## config.mk

```make
export PLATFORM = ihp-sg13g2
export DESIGN_NAME = alu_pwr_seq
export DESIGN_NICKNAME = d
export VERILOG_FILES = /design/src/rtl/alu_pwr_pkg.sv /design/src/rtl/alu_pwr_seq_pwr_delay_cnt.sv /design/src/rtl/alu_pwr_seq.sv
export SDC_FILE = /design/constraint.sdc
export NUM_CORES = 1
export LEC_CHECK = 0
export BUFFER_PORTS_ARGS = -buffer_cell sg13g2_buf_2
export CAP_MARGIN = 40
export CORE_AREA = 18 18 81 84
export CTS_CLUSTER_DIAMETER = 150
export DETAILED_ROUTE_END_ITERATION = 8
export DIE_AREA = 0 0 99 102
export GPL_ROUTABILITY_DRIVEN = 0
export SETUP_SLACK_MARGIN = 0.05
export SKIP_LAST_GASP = 1
export SYNTH_ARGS = -nofsm -noshare
export SYNTH_HDL_FRONTEND = slang
export SYNTH_SLANG_ARGS = --single-unit
```

## constraint.sdc

```tcl
create_clock -name clk -period 1.2 [get_ports clk]
set_clock_uncertainty 0.2 [all_clocks]
set_input_delay 0.18 -clock clk [delete_from_list [all_inputs] [get_ports clk]]
set_output_delay 0.18 -clock clk [all_outputs]
set_load 0.03 [all_outputs]
```

## src/rtl/alu_pwr_pkg.sv

```systemverilog
// Shared definitions for the ALU power-domain sequencer: state encoding,
// default delay parameters and small elaboration-time helpers.
package alu_pwr_pkg;

  typedef enum logic [2:0] {
    ST_ON      = 3'd0,
    ST_DRAIN   = 3'd1,
    ST_SAVE    = 3'd2,
    ST_ISO     = 3'd3,
    ST_OFF     = 3'd4,
    ST_PWRUP   = 3'd5,
    ST_RESTORE = 3'd6,
    ST_UNISO   = 3'd7
  } seq_state_e;

  localparam int ISO_CYCLES_DEF   = 2;
  localparam int PWRUP_CYCLES_DEF = 4;

  // A zero-length hold still has to occupy its state for one cycle.
  function automatic int eff_cycles(input int n);
    return (n < 1) ? 1 : n;
  endfunction

  // Counter holds (max - 1), so $clog2(max) bits suffice; never below 1 bit.
  function automatic int cnt_width(input int a, input int b);
    int m;
    m = (a > b) ? a : b;
    return ($clog2(m) < 1) ? 1 : $clog2(m);
  endfunction

endpackage

```

## src/rtl/alu_pwr_seq_pwr_delay_cnt.sv

```systemverilog
// Loadable down-counter shared by the isolation-hold and power-up settle
// phases; done_o is high whenever the count has reached zero.
module pwr_delay_cnt #(
  parameter int W = 2
) (
  input  logic         clk,
  input  logic         rst_n,
  input  logic         load_i,
  input  logic [W-1:0] load_val_i,
  output logic         done_o
);

  logic [W-1:0] cnt_q, cnt_d;

  always_comb begin
    cnt_d = cnt_q;
    if (load_i)
      cnt_d = load_val_i;
    else if (cnt_q != '0)
      cnt_d = cnt_q - 1'b1;
  end

  always_ff @(posedge clk or negedge rst_n) begin
    if (!rst_n) cnt_q <= '0;
    else        cnt_q <= cnt_d;
  end

  assign done_o = (cnt_q == '0);

endmodule

```

## src/rtl/alu_pwr_seq.sv

```systemverilog
// Always-on power sequencer for the ALU domain (drain, save, isolate, off,
// power-up, restore, de-isolate). Macro ALU_PWR_RETENTION_EN enables SAVE/RESTORE.
module alu_pwr_seq
  import alu_pwr_pkg::*;
#(
  parameter int ISO_CYCLES   = ISO_CYCLES_DEF,
  parameter int PWRUP_CYCLES = PWRUP_CYCLES_DEF
) (
  input  logic       clk,
  input  logic       rst_n,
  input  logic       sleep_req,
  input  logic       start_in,
  input  logic       alu_busy,
  output logic       start_out,
  output logic       start_drop,
  output logic       alu_pwr_en,
  output logic       iso_en,
  output logic       save,
  output logic       restore,
  output logic       alu_ready,
  output logic [2:0] seq_state
);

  localparam int ISO_EFF   = eff_cycles(ISO_CYCLES);
  localparam int PWRUP_EFF = eff_cycles(PWRUP_CYCLES);
  localparam int CW        = cnt_width(ISO_EFF, PWRUP_EFF);
  localparam logic [CW-1:0] ISO_LOAD   = CW'(ISO_EFF - 1);
  localparam logic [CW-1:0] PWRUP_LOAD = CW'(PWRUP_EFF - 1);

  seq_state_e    state_q, state_d;
  logic          idle_q, idle_d;
  logic          cnt_load, cnt_done;
  logic [CW-1:0] cnt_val;

  logic pwr_q, pwr_d, iso_q, iso_d, save_q, save_d;
  logic rest_q, rest_d, rdy_q, rdy_d, drop_q, drop_d;

  pwr_delay_cnt #(.W(CW)) u_dly (
    .clk        (clk),
    .rst_n      (rst_n),
    .load_i     (cnt_load),
    .load_val_i (cnt_val),
    .done_o     (cnt_done)
  );

  always_comb begin
    state_d  = state_q;
    idle_d   = 1'b0;
    cnt_load = 1'b0;
    cnt_val  = ISO_LOAD;
    case (state_q)
      ST_ON: if (sleep_req) state_d = ST_DRAIN;
      ST_DRAIN: begin
        // idle_q remembers that the previous DRAIN cycle already saw busy low.
        if (!sleep_req) begin
          state_d = ST_ON;
        end else if (!alu_busy && idle_q) begin
`ifdef ALU_PWR_RETENTION_EN
          state_d  = ST_SAVE;
`else
          state_d  = ST_ISO;
          cnt_load = 1'b1;
`endif
        end else begin
          idle_d = !alu_busy;
        end
      end
`ifdef ALU_PWR_RETENTION_EN
      ST_SAVE: begin
        state_d  = ST_ISO;
        cnt_load = 1'b1;
      end
      ST_RESTORE: state_d = ST_UNISO;
`endif
      ST_ISO: if (cnt_done) state_d = ST_OFF;
      ST_OFF: begin
        if (!sleep_req) begin
          state_d  = ST_PWRUP;
          cnt_load = 1'b1;
          cnt_val  = PWRUP_LOAD;
        end
      end
      ST_PWRUP: begin
`ifdef ALU_PWR_RETENTION_EN
        if (cnt_done) state_d = ST_RESTORE;
`else
        if (cnt_done) state_d = ST_UNISO;
`endif
      end
      ST_UNISO: state_d = ST_ON;
      default:  state_d = ST_ON;
    endcase
  end

  // Outputs are decoded from the next state so they change on the entering edge.
  always_comb begin
    pwr_d  = (state_d != ST_OFF);
    iso_d  = (state_d inside {ST_ISO, ST_OFF, ST_PWRUP, ST_RESTORE});
`ifdef ALU_PWR_RETENTION_EN
    save_d = (state_d == ST_SAVE);
    rest_d = (state_d == ST_RESTORE);
`else
    save_d = 1'b0;
    rest_d = 1'b0;
`endif
    rdy_d  = (state_d == ST_ON);
    drop_d = start_in && (state_q != ST_ON);
  end

  always_ff @(posedge clk or negedge rst_n) begin
    if (!rst_n) begin
      state_q <= ST_ON;
      idle_q  <= 1'b0;
      pwr_q   <= 1'b1;
      iso_q   <= 1'b0;
      save_q  <= 1'b0;
      rest_q  <= 1'b0;
      rdy_q   <= 1'b1;
      drop_q  <= 1'b0;
    end else begin
      state_q <= state_d;
      idle_q  <= idle_d;
      pwr_q   <= pwr_d;
      iso_q   <= iso_d;
      save_q  <= save_d;
      rest_q  <= rest_d;
      rdy_q   <= rdy_d;
      drop_q  <= drop_d;
    end
  end

  assign start_out  = start_in && (state_q == ST_ON);
  assign start_drop = drop_q;
  assign alu_pwr_en = pwr_q;
  assign iso_en     = iso_q;
  assign save       = save_q;
  assign restore    = rest_q;
  assign alu_ready  = rdy_q;
  assign seq_state  = state_q;

endmodule
```

## ihp-sg13g2_excerpts/config.mk

```make
# From ihp-sg13g2/config.mk (excerpt)
# The design's config.mk overrides what is set with ?=.
export DONT_USE_CELLS += \
sg13g2_lgcp_1 \
sg13g2_sighold \
sg13g2_slgcp_1 \
sg13g2_dfrbp_2
export MIN_ROUTING_LAYER    ?= Metal2
export MAX_ROUTING_LAYER    ?= Metal5
```

## ihp-sg13g2_excerpts/tech.lef

```lef
# From ihp-sg13g2/lef/sg13g2_tech.lef (excerpt)
LAYER Metal1
  TYPE ROUTING ;
  DIRECTION HORIZONTAL ;
  PITCH 0.42 ;
  WIDTH 0.16 ;
END Metal1
LAYER Metal2
  TYPE ROUTING ;
  DIRECTION VERTICAL ;
  PITCH 0.48 ;
  WIDTH 0.20 ;
END Metal2
LAYER Metal3
  TYPE ROUTING ;
  DIRECTION HORIZONTAL ;
  PITCH 0.42 ;
  WIDTH 0.20 ;
END Metal3
LAYER Metal4
  TYPE ROUTING ;
  DIRECTION VERTICAL ;
  PITCH 0.48 ;
  WIDTH 0.20 ;
END Metal4
LAYER Metal5
  TYPE ROUTING ;
  DIRECTION HORIZONTAL ;
  PITCH 0.42 ;
  WIDTH 0.20 ;
END Metal5
# From ihp-sg13g2/lef/sg13g2_stdcell.lef (excerpt)
SITE CoreSite
  CLASS CORE ;
  SIZE 0.48 BY 3.78 ;
END CoreSite
```

## ihp-sg13g2_excerpts/setRC.tcl

```tcl
# From ihp-sg13g2/setRC.tcl (excerpt)
# Resistance in kohm and capacitance in pF, per um of wire. Final timing uses extracted values instead.
set_layer_rc -layer Metal2 -resistance 2.53519E-03 -capacitance 1.69121E-04
set_layer_rc -layer Metal3 -resistance 1.54329E-03 -capacitance 1.82832E-04
set_layer_rc -layer Metal4 -resistance 6.31424E-04 -capacitance 1.66454E-04
set_layer_rc -layer Metal5 -resistance 6.84051E-04 -capacitance 8.57431E-05
set_wire_rc -signal -resistance 2.07259E-03 -capacitance 1.73072E-04
set_wire_rc -clock -resistance 2.48603E-03 -capacitance 1.44812E-04
```

## ihp-sg13g2_excerpts/cells.lib

```liberty
/* An excerpt, not the whole library; the values are those that the flow read. It holds, for a
   selection of cell families, the type with the most instances after synthesis. Some cells of the
   worst setup path after synthesis are included. Delay tables are given for some arcs of that path,
   cut to the rows and columns near its slews and loads. Where several tables fit an arc's edges,
   the slowest sets its delay; tables that set no delay on this path are left out. Other cells,
   attributes and tables are omitted. */
/* ihp-sg13g2/lib/sg13g2_stdcell_typ_1p20V_25C.lib */
library (sg13g2_stdcell_typ_1p20V_25C) {
  delay_model : table_lookup;
  capacitive_load_unit (1,pf);
  leakage_power_unit : "1pW";
  time_unit : "1ns";
  voltage_unit : "1V";
  nom_temperature : 25;
  nom_voltage : 1.2;
  operating_conditions (sg13g2_stdcell_typ_1p20V_25C) {
    process : 1;
    temperature : 25;
    voltage : 1.2;
  }
  lu_table_template (TIMING_DELAY_7x7ds1) {
    variable_1 : input_net_transition;
    variable_2 : total_output_net_capacitance;
  }
  cell (sg13g2_a21o_1) {
    area : 12.7008;
    cell_leakage_power : 158.296;
    pin (X) {
      direction : "output";
      function : "((A1*A2)+B1)";
    }
    pin (A1) {
      direction : "input";
      capacitance : 0.00271758;
    }
    pin (A2) {
      direction : "input";
      capacitance : 0.00280734;
    }
    pin (B1) {
      direction : "input";
      capacitance : 0.00263163;
    }
  }
  cell (sg13g2_a221oi_1) {
    area : 14.5152;
    pin (Y) {
      direction : "output";
      function : "!((A1*A2)+(B1*B2)+C1)";
      timing () {
        related_pin : "A2";
        timing_sense : negative_unate;
        timing_type : combinational;
        when : "(A1 * B1 * !B2 * !C1)";
        cell_rise (TIMING_DELAY_7x7ds1) {
          index_1 ("0.0186, 0.0966, 0.174");
          index_2 ("0.001, 0.0234");
          values ( \
            "0.118621, 0.318279", \
            "0.148888, 0.349803", \
            "0.16945, 0.373222" \
          );
        }
      }
    }
    pin (A1) {
      direction : "input";
      capacitance : 0.00296655;
    }
    pin (A2) {
      direction : "input";
      capacitance : 0.00300247;
    }
    pin (B1) {
      direction : "input";
      capacitance : 0.00292453;
    }
    pin (B2) {
      direction : "input";
      capacitance : 0.00302059;
    }
    pin (C1) {
      direction : "input";
      capacitance : 0.0028559;
    }
  }
  cell (sg13g2_dfrbpq_1) {
    area : 48.9888;
    cell_leakage_power : 510.516;
    pin (Q) {
      direction : "output";
      function : "IQ";
      timing () {
        related_pin : "CLK";
        timing_sense : non_unate;
        timing_type : rising_edge;
        cell_rise (TIMING_DELAY_7x7ds1) {
          index_1 ("0.0186, 0.0966, 0.174");
          index_2 ("0.0234, 0.039, 0.0648");
          values ( \
            "0.221556, 0.264872, 0.336742", \
            "0.259702, 0.303134, 0.374646", \
            "0.28525, 0.328671, 0.400172" \
          );
        }
      }
    }
    pin (CLK) {
      direction : "input";
      capacitance : 0.00276968;
    }
    pin (D) {
      direction : "input";
      capacitance : 0.00141962;
    }
    pin (RESET_B) {
      direction : "input";
      capacitance : 0.00508666;
    }
    ff (IQ,IQN) {
      clear : "RESET_B'";
      clocked_on : "CLK";
      next_state : "D";
    }
  }
  cell (sg13g2_inv_1) {
    area : 5.4432;
    cell_leakage_power : 63.0032;
    pin (Y) {
      direction : "output";
      function : "!(A)";
    }
    pin (A) {
      direction : "input";
      capacitance : 0.00286745;
    }
  }
  cell (sg13g2_nand2b_1) {
    area : 9.072;
    cell_leakage_power : 128.618;
    pin (Y) {
      direction : "output";
      function : "!(!A_N*B)";
      timing () {
        related_pin : "A_N";
        timing_sense : positive_unate;
        timing_type : combinational;
        cell_fall (TIMING_DELAY_7x7ds1) {
          index_1 ("0.0966, 0.174, 0.3294");
          index_2 ("0.001, 0.0234");
          values ( \
            "0.0948581, 0.191487", \
            "0.11484, 0.211766", \
            "0.142651, 0.240671" \
          );
        }
      }
    }
    pin (A_N) {
      direction : "input";
      capacitance : 0.00224218;
    }
    pin (B) {
      direction : "input";
      capacitance : 0.00302537;
    }
  }
  cell (sg13g2_nand3b_1) {
    area : 12.7008;
    pin (Y) {
      direction : "output";
      function : "!(!A_N*B*C)";
      timing () {
        related_pin : "C";
        timing_sense : negative_unate;
        timing_type : combinational;
        cell_fall (TIMING_DELAY_7x7ds1) {
          index_1 ("0.0966, 0.174, 0.3294, 0.6408");
          index_2 ("0.001, 0.0234");
          values ( \
            "0.0852217, 0.226951", \
            "0.10193, 0.253028", \
            "0.125252, 0.297875", \
            "0.156048, 0.372453" \
          );
        }
      }
    }
    pin (A_N) {
      direction : "input";
      capacitance : 0.00222256;
    }
    pin (B) {
      direction : "input";
      capacitance : 0.00297309;
    }
    pin (C) {
      direction : "input";
      capacitance : 0.00298984;
    }
  }
  cell (sg13g2_nor2_1) {
    area : 7.2576;
    cell_leakage_power : 82.9235;
    pin (Y) {
      direction : "output";
      function : "!(A+B)";
    }
    pin (A) {
      direction : "input";
      capacitance : 0.00304068;
    }
    pin (B) {
      direction : "input";
      capacitance : 0.00291906;
    }
  }
}
```

# Yosys cells after proc, flatten, opt, wreduce, memory -nomap -nowiden
# Index checks and enable logic that the tools add are counted.
# classes
n_addsub,1
n_eq_ne,9
mux,18
n_reduce_logical,11
# ops
operator,count
3-bit two-way mux,6
3-bit equality test (second input constant),5
3-bit one-hot mux with 5 select lines,1
2-bit two-way mux,4
3-bit by 2-bit equality test with 1-bit output (second input constant),2
3-bit logical NOT,2
1-bit two-way mux,6
2-bit nonzero test,2
4-bit nonzero test,1
3-bit by 1-bit equality test with 1-bit output (second input constant),1
1-bit logical AND,3
3-bit inequality test (second input constant),1
3-bit nonzero test,1
2-bit logical NOT,1
1-bit one-hot mux with 2 select lines,1
2-bit by 1-bit subtractor with 2-bit output (second input constant),1
1-bit logical NOT,1
# totals
register_bits,10
input_bits,5
output_inout_bits,10
elab_cells,46

# Depth between registers and ports, before layout
# logic_depth
ltp_word,7
depth_mapped,3
mapped_depth_nobuf,3

# By module
# Synthesis repeated with hierarchy kept, for this count alone.
# unflattened
cells_unflattened,53
hier_area_um2,907.2
# modules_own_cells
module,n_inst,cells_each,area_per_inst_um2,seq_area_each_um2
alu_pwr_seq,1,44,753.0,391.9
pwr_delay_cnt,1,9,154.2,98.0

# Worst setup path after synthesis
# OpenSTA, ideal clock, no wires.
# synth_path
path_type,reg-to-reg
start,register state_q[1] (netlist: seq_state[1])
end,register pwr_q (netlist: alu_pwr_en)
setup_time_ns,0.138
t_arrival_ns,0.731
path_slack_ns,0.131
path_stages_with_launch,4
cell_sequence,dfrbpq_1 nand3b_1 nand2b_1 a221oi_1
# synth_via
elab_chain_cells,4
elab_cells_between_ends,13
cone_classes,5 x eq/ne; 7 x mux; 1 x reduce/logical
# synth_rtl
item,line,source
from (decl),alu_pwr_seq.sv:30,"seq_state_e state_q, state_d;"
from (signal assigned),alu_pwr_seq.sv:121,state_q <= state_d;
3-bit two-way mux,alu_pwr_seq.sv:57,end else if (!alu_busy && idle_q) begin
3-bit two-way mux,alu_pwr_seq.sv:55,if (!sleep_req) begin
3-bit one-hot mux with 5 select lines (*),alu_pwr_seq.sv:51,case (state_q)
3-bit inequality test (*),alu_pwr_seq.sv:97,pwr_d = (state_d != ST_OFF);
to (signal assigned),alu_pwr_seq.sv:123,pwr_q <= pwr_d;
to (decl),alu_pwr_seq.sv:35,"logic pwr_q, pwr_d, iso_q, iso_d, save_q, save_d;"
# Every way passes the cells marked *; elsewhere a longest branch is shown, timed or not.
# A chain may end at the register's enable or synchronous reset.

# Final worst setup path
# layout_path
start,input sleep_req
end,register state_q[1] (netlist: seq_state[1])
# layout_via
elab_chain_cells,2
elab_cells_between_ends,4
cone_classes,4 x mux
# layout_rtl
item,line,source
from (decl),alu_pwr_seq.sv:11,"input logic sleep_req,"
"3-bit two-way mux, on equally long branches","alu_pwr_seq.sv:77, alu_pwr_seq.sv:52, alu_pwr_seq.sv:55",
3-bit one-hot mux with 5 select lines (*),alu_pwr_seq.sv:51,
via state_d[1],alu_pwr_seq.sv:30,
# The timed path passes the listed nets; every way through them passes the cells marked *.

# Use of the excerpt's cells after synthesis
# synth_cell_usage
cell_type,count,area_um2
dfrbpq_1,10,489.9
nand2b_1,4,36.3
nor2_1,4,29.0
a21o_1,3,38.1
inv_1,3,16.3
a221oi_1,1,14.5
nand3b_1,1,12.7
other types (13),21,199.6
total,47,836.4

# Slew, load and delay along the worst setup path after synthesis
# OpenSTA, ideal clock, no wires.
# synth_path_start
path_type,reg-to-reg
launch_clock_arrival_ns,0.0000
# synth_arcs
cell_type,pins,edge_in_out,input_transition_ns,fanout,output_load_pF,arc_delay_ns
dfrbpq_1,CLK->Q,rise->rise,0.0000,8,0.0510,0.2892
nand3b_1,C->Y,rise->fall,0.2136,4,0.0112,0.1795
nand2b_1,A_N->Y,fall->fall,0.1376,2,0.0058,0.1262
a221oi_1,A2->Y,fall->rise,0.0535,1,0.0014,0.1358
# synth_capture
t_arrival_ns,0.7307
required_ns,0.8616
path_slack_ns,0.1309

==> out/metrics.yaml <==
sta:
  timing.setup.tns_ns: 0
  fanout_violations: 0
  finalHoldWorstSlack_ns: 0.06360
  fmax_achieved_mhz: 898.5
  final_period_minus_worst_setup_slack_ns: 1.113
  drv_slew: 0
  hold_viol_final: 0
  tightestPinTransition_ns: 0.1478
  setup_viol_count_final: 0
  rsz0062_at_grt: "no"
  fin_crit_sh: 0.9275
  max_slew_margin: 0.9411
finish:
  postLayoutCellArea_um2: 1063
  final_core_utilization: 0.2652
  drive_above_1_share: 0.3284
  num-nets-final: 74
  flow.area_growth_from_synthesis_pct: 27.12
  nFillCells: 282
  regArea_um2: 495.3
  ant_diodes: 0
  multi_input_comb_area_um2: 319.3
worst_setup_path:
  timing.reg2reg.worst_path_depth: 3
  critical_path_required_ns: 1.03
  endpoint_kind: "flip-flop"
  r2r_setup_slack_ns: 0.17
  cp_max_fo: 6
  worstPathArrival_ns: 0.94
  critical_path_launch_point_type: "input pin"
  regToRegStartpoint: "seq_state[0]"
  worst-setup-path-type: "input pin to flip-flop"
  worst_reg2reg_endpoint: "alu_pwr_en"
detailed_routing:
  post-route-drc-count: 0
  wl_per_cell_um: 21.45
  vias: 351
  route.antenna.remaining_nets: 0
  drt-vias-per-instance: 5.239
  detail_route.wirelength_um: 1437
  first_pass_iters: 2
  detailedRoute.firstIterationViolations: 40
global_routing:
  grt-ovfl-total: 0
  grt_pass1_wl_um: 2268
  grt_antenna_before_repair: 0
  first_global_vias: 404
  globalRouteTotalUtil: 0.02086
  grt_start_max_net_pins: 9
floorplan:
  die-area_um2: 10100
  floorplan.core_area_um2: 4010
  initial_core_utilization: 0.2086
  floorplan.die.width_um: 99
  std_cell_rows: 17
  die-height_um: 102
  pin_count: 15
  number_of_tapcells: 0
flow_run:
  drv.max_cap_violation_count: 0
clocking:
  cts_buffers: 3
  clock_latency_ns: 0.16
  ctsLongestPathBuffers: 2
  ctsHtreeMaxLevel: 1
  clkTransAtPathRegs_ns: 0.06
  number_of_clock_sinks: 10
  tritoncts: "built"
  postCtsSetupBuffers: 0
  ctsRootBufferMaster: "buf_2"
synthesis:
  postSynthAreaPerCell_um2: 17.80
  ys_dominant_reg_cell: "dfrbpq_1"
  synthesis.yosys.warnings: 1
  synth.ff_latch_count: 10
  synth_comb_area_leader: "simple AND/OR/NAND/NOR gates"
  post_synth_xor_area_fraction: 0
  synth_seq_area_share: 0.5857
  number_of_instances_in_the_synthesized_netlist: 47
  synth-simple-area-share: 0.2625
  synth.area.mux_share: 0.02169
  synth_area_um2: 836.4
  synth_compound_gate_area_share: 0.08460
  yosys.cell_types.count: 20
placement:
  place_area_um2: 954.4
  buffer_ports.inserted: 12
  dp_hpwl_um: 1135
worst_hold_path:
  worstHoldStart: "idle_q"
  min_path_cells: 1
  hold_path_endpoint: "idle_q"
  min-delay-path-class: "flip-flop to flip-flop"
power_and_ir_drop:
  power.density_cell_area_nw_per_um2: 1138
  p_leak_nw: 188.2
  finalPower_mw: 1.210
  vdd_drop_max_mv: 2.578
run_status:
  run_status: "finished, final reports clean"
==> registers in the layout (all words and copies together), names as in the netlist <==
| name | flops |
|---|---|
| iso_en | 1 |
| idle_q | 1 |
| start_drop | 1 |
| seq_state | 3 |
| u_dly.cnt_q | 2 |
| alu_ready | 1 |
| alu_pwr_en | 1 |
==> timing repair <==
action                     in CTS  in global routing
gates resized for setup         1                  4
setup endpoints to repair       1                  2
hold buffers                    4                  0
hold endpoints to repair        4                  0
gates cloned                    0                  0
==> power breakdown <==
group	internal [mW]	switching [mW]	total [mW]
combinational	0.171	0.228	0.398
sequential	0.625	0.0692	0.694
clock	0.0497	0.0676	0.117
==> cells in the mapped netlist (all sizes together) (2+ instances only) <==
cell     n  share of area
a21o     3          0.046
and2     2          0.022
inv      3          0.020
nor2b    2          0.022
nor3     2          0.022
nand2    2          0.017
dfrbpq  10           0.59
nand2b   4          0.043
nor2     5          0.048
o21ai    2          0.022
nand3    3          0.033
buf      2          0.017
==> cell type report <==
| type | count | share of cell area |
|---|---|---|
| multi-input combinational | 31 | 0.3003 |
| tie | 2 | 0.01365 |
| sequential | 10 | 0.4659 |
| inverter | 3 | 0.01536 |
| timing repair buffer | 18 | 0.1792 |
| clock buffer | 3 | 0.02560 |
==> logic make-up (layout without fill, tap and decap cells) <==
logic type             Yosys count  count (layout)
DFF                             10              10
muxes                            1               1
other                            1               2
and+or+nand+nor                 24              24
buffers and inverters            5              24
AOI/OAI and AO/OA                6               6
==> worst max-delay path by stage <==
stage	startpoint	to	slack, ns
after detailed placement	seq_state[0]	alu_pwr_en	0.15
final	sleep_req	seq_state[1]	0.09
after global placement	seq_state[0]	alu_pwr_en	0.20
after global routing	sleep_req	seq_state[1]	0.05
after CTS	seq_state[1]	start_out	0.07
after floorplan	seq_state[1]	alu_pwr_en	0.13
==> metrics by stage <==
stage	setup slack (ns)	cells
floorplan	0.1309	48
detailed placement	0.1469	60
finish	0.08698	67
CTS	0.06733	67
global route	0.05355	67
global placement	0.2029	60
==> routing by layer <==
layer	wire, um	vias to the layer above	global-route usage	share of wire
Metal5	0	-	0	0
Metal2	845	145	0.05642	0.59
Metal1	-	204	-	-
Metal3	582	2	0.02973	0.41
Metal4	10	0	0	0.0070
==> layout by cell type, fill, tap and decap left out, types with 2 or more instances in the layout <==
cell / netlist / final
a21o_1: 3 / 3
and2_1: 2 / 2
buf_2: 0 / 16
dfrbpq_1: 10 / 7
dfrbpq_2: 0 / 3
dlygate4sd3_1: 0 / 4
inv_1: 3 / 3
nand2_1: 2 / 2
nand2b_1: 4 / 4
nand3_1: 3 / 3
nor2_1: 4 / 3
nor2_2: 1 / 2
nor2b_1: 2 / 2
o21ai_1: 2 / 2
tielo: 1 / 2
==> critical path, cell delays in order <==
cell	delay (ns)
dlygate4sd3_1	0.35
buf_2	0.11
nand4_1	0.13
buf_1	0.13
o21ai_1	0.05
No activity file was read; power rests on OpenSTA's default activity.
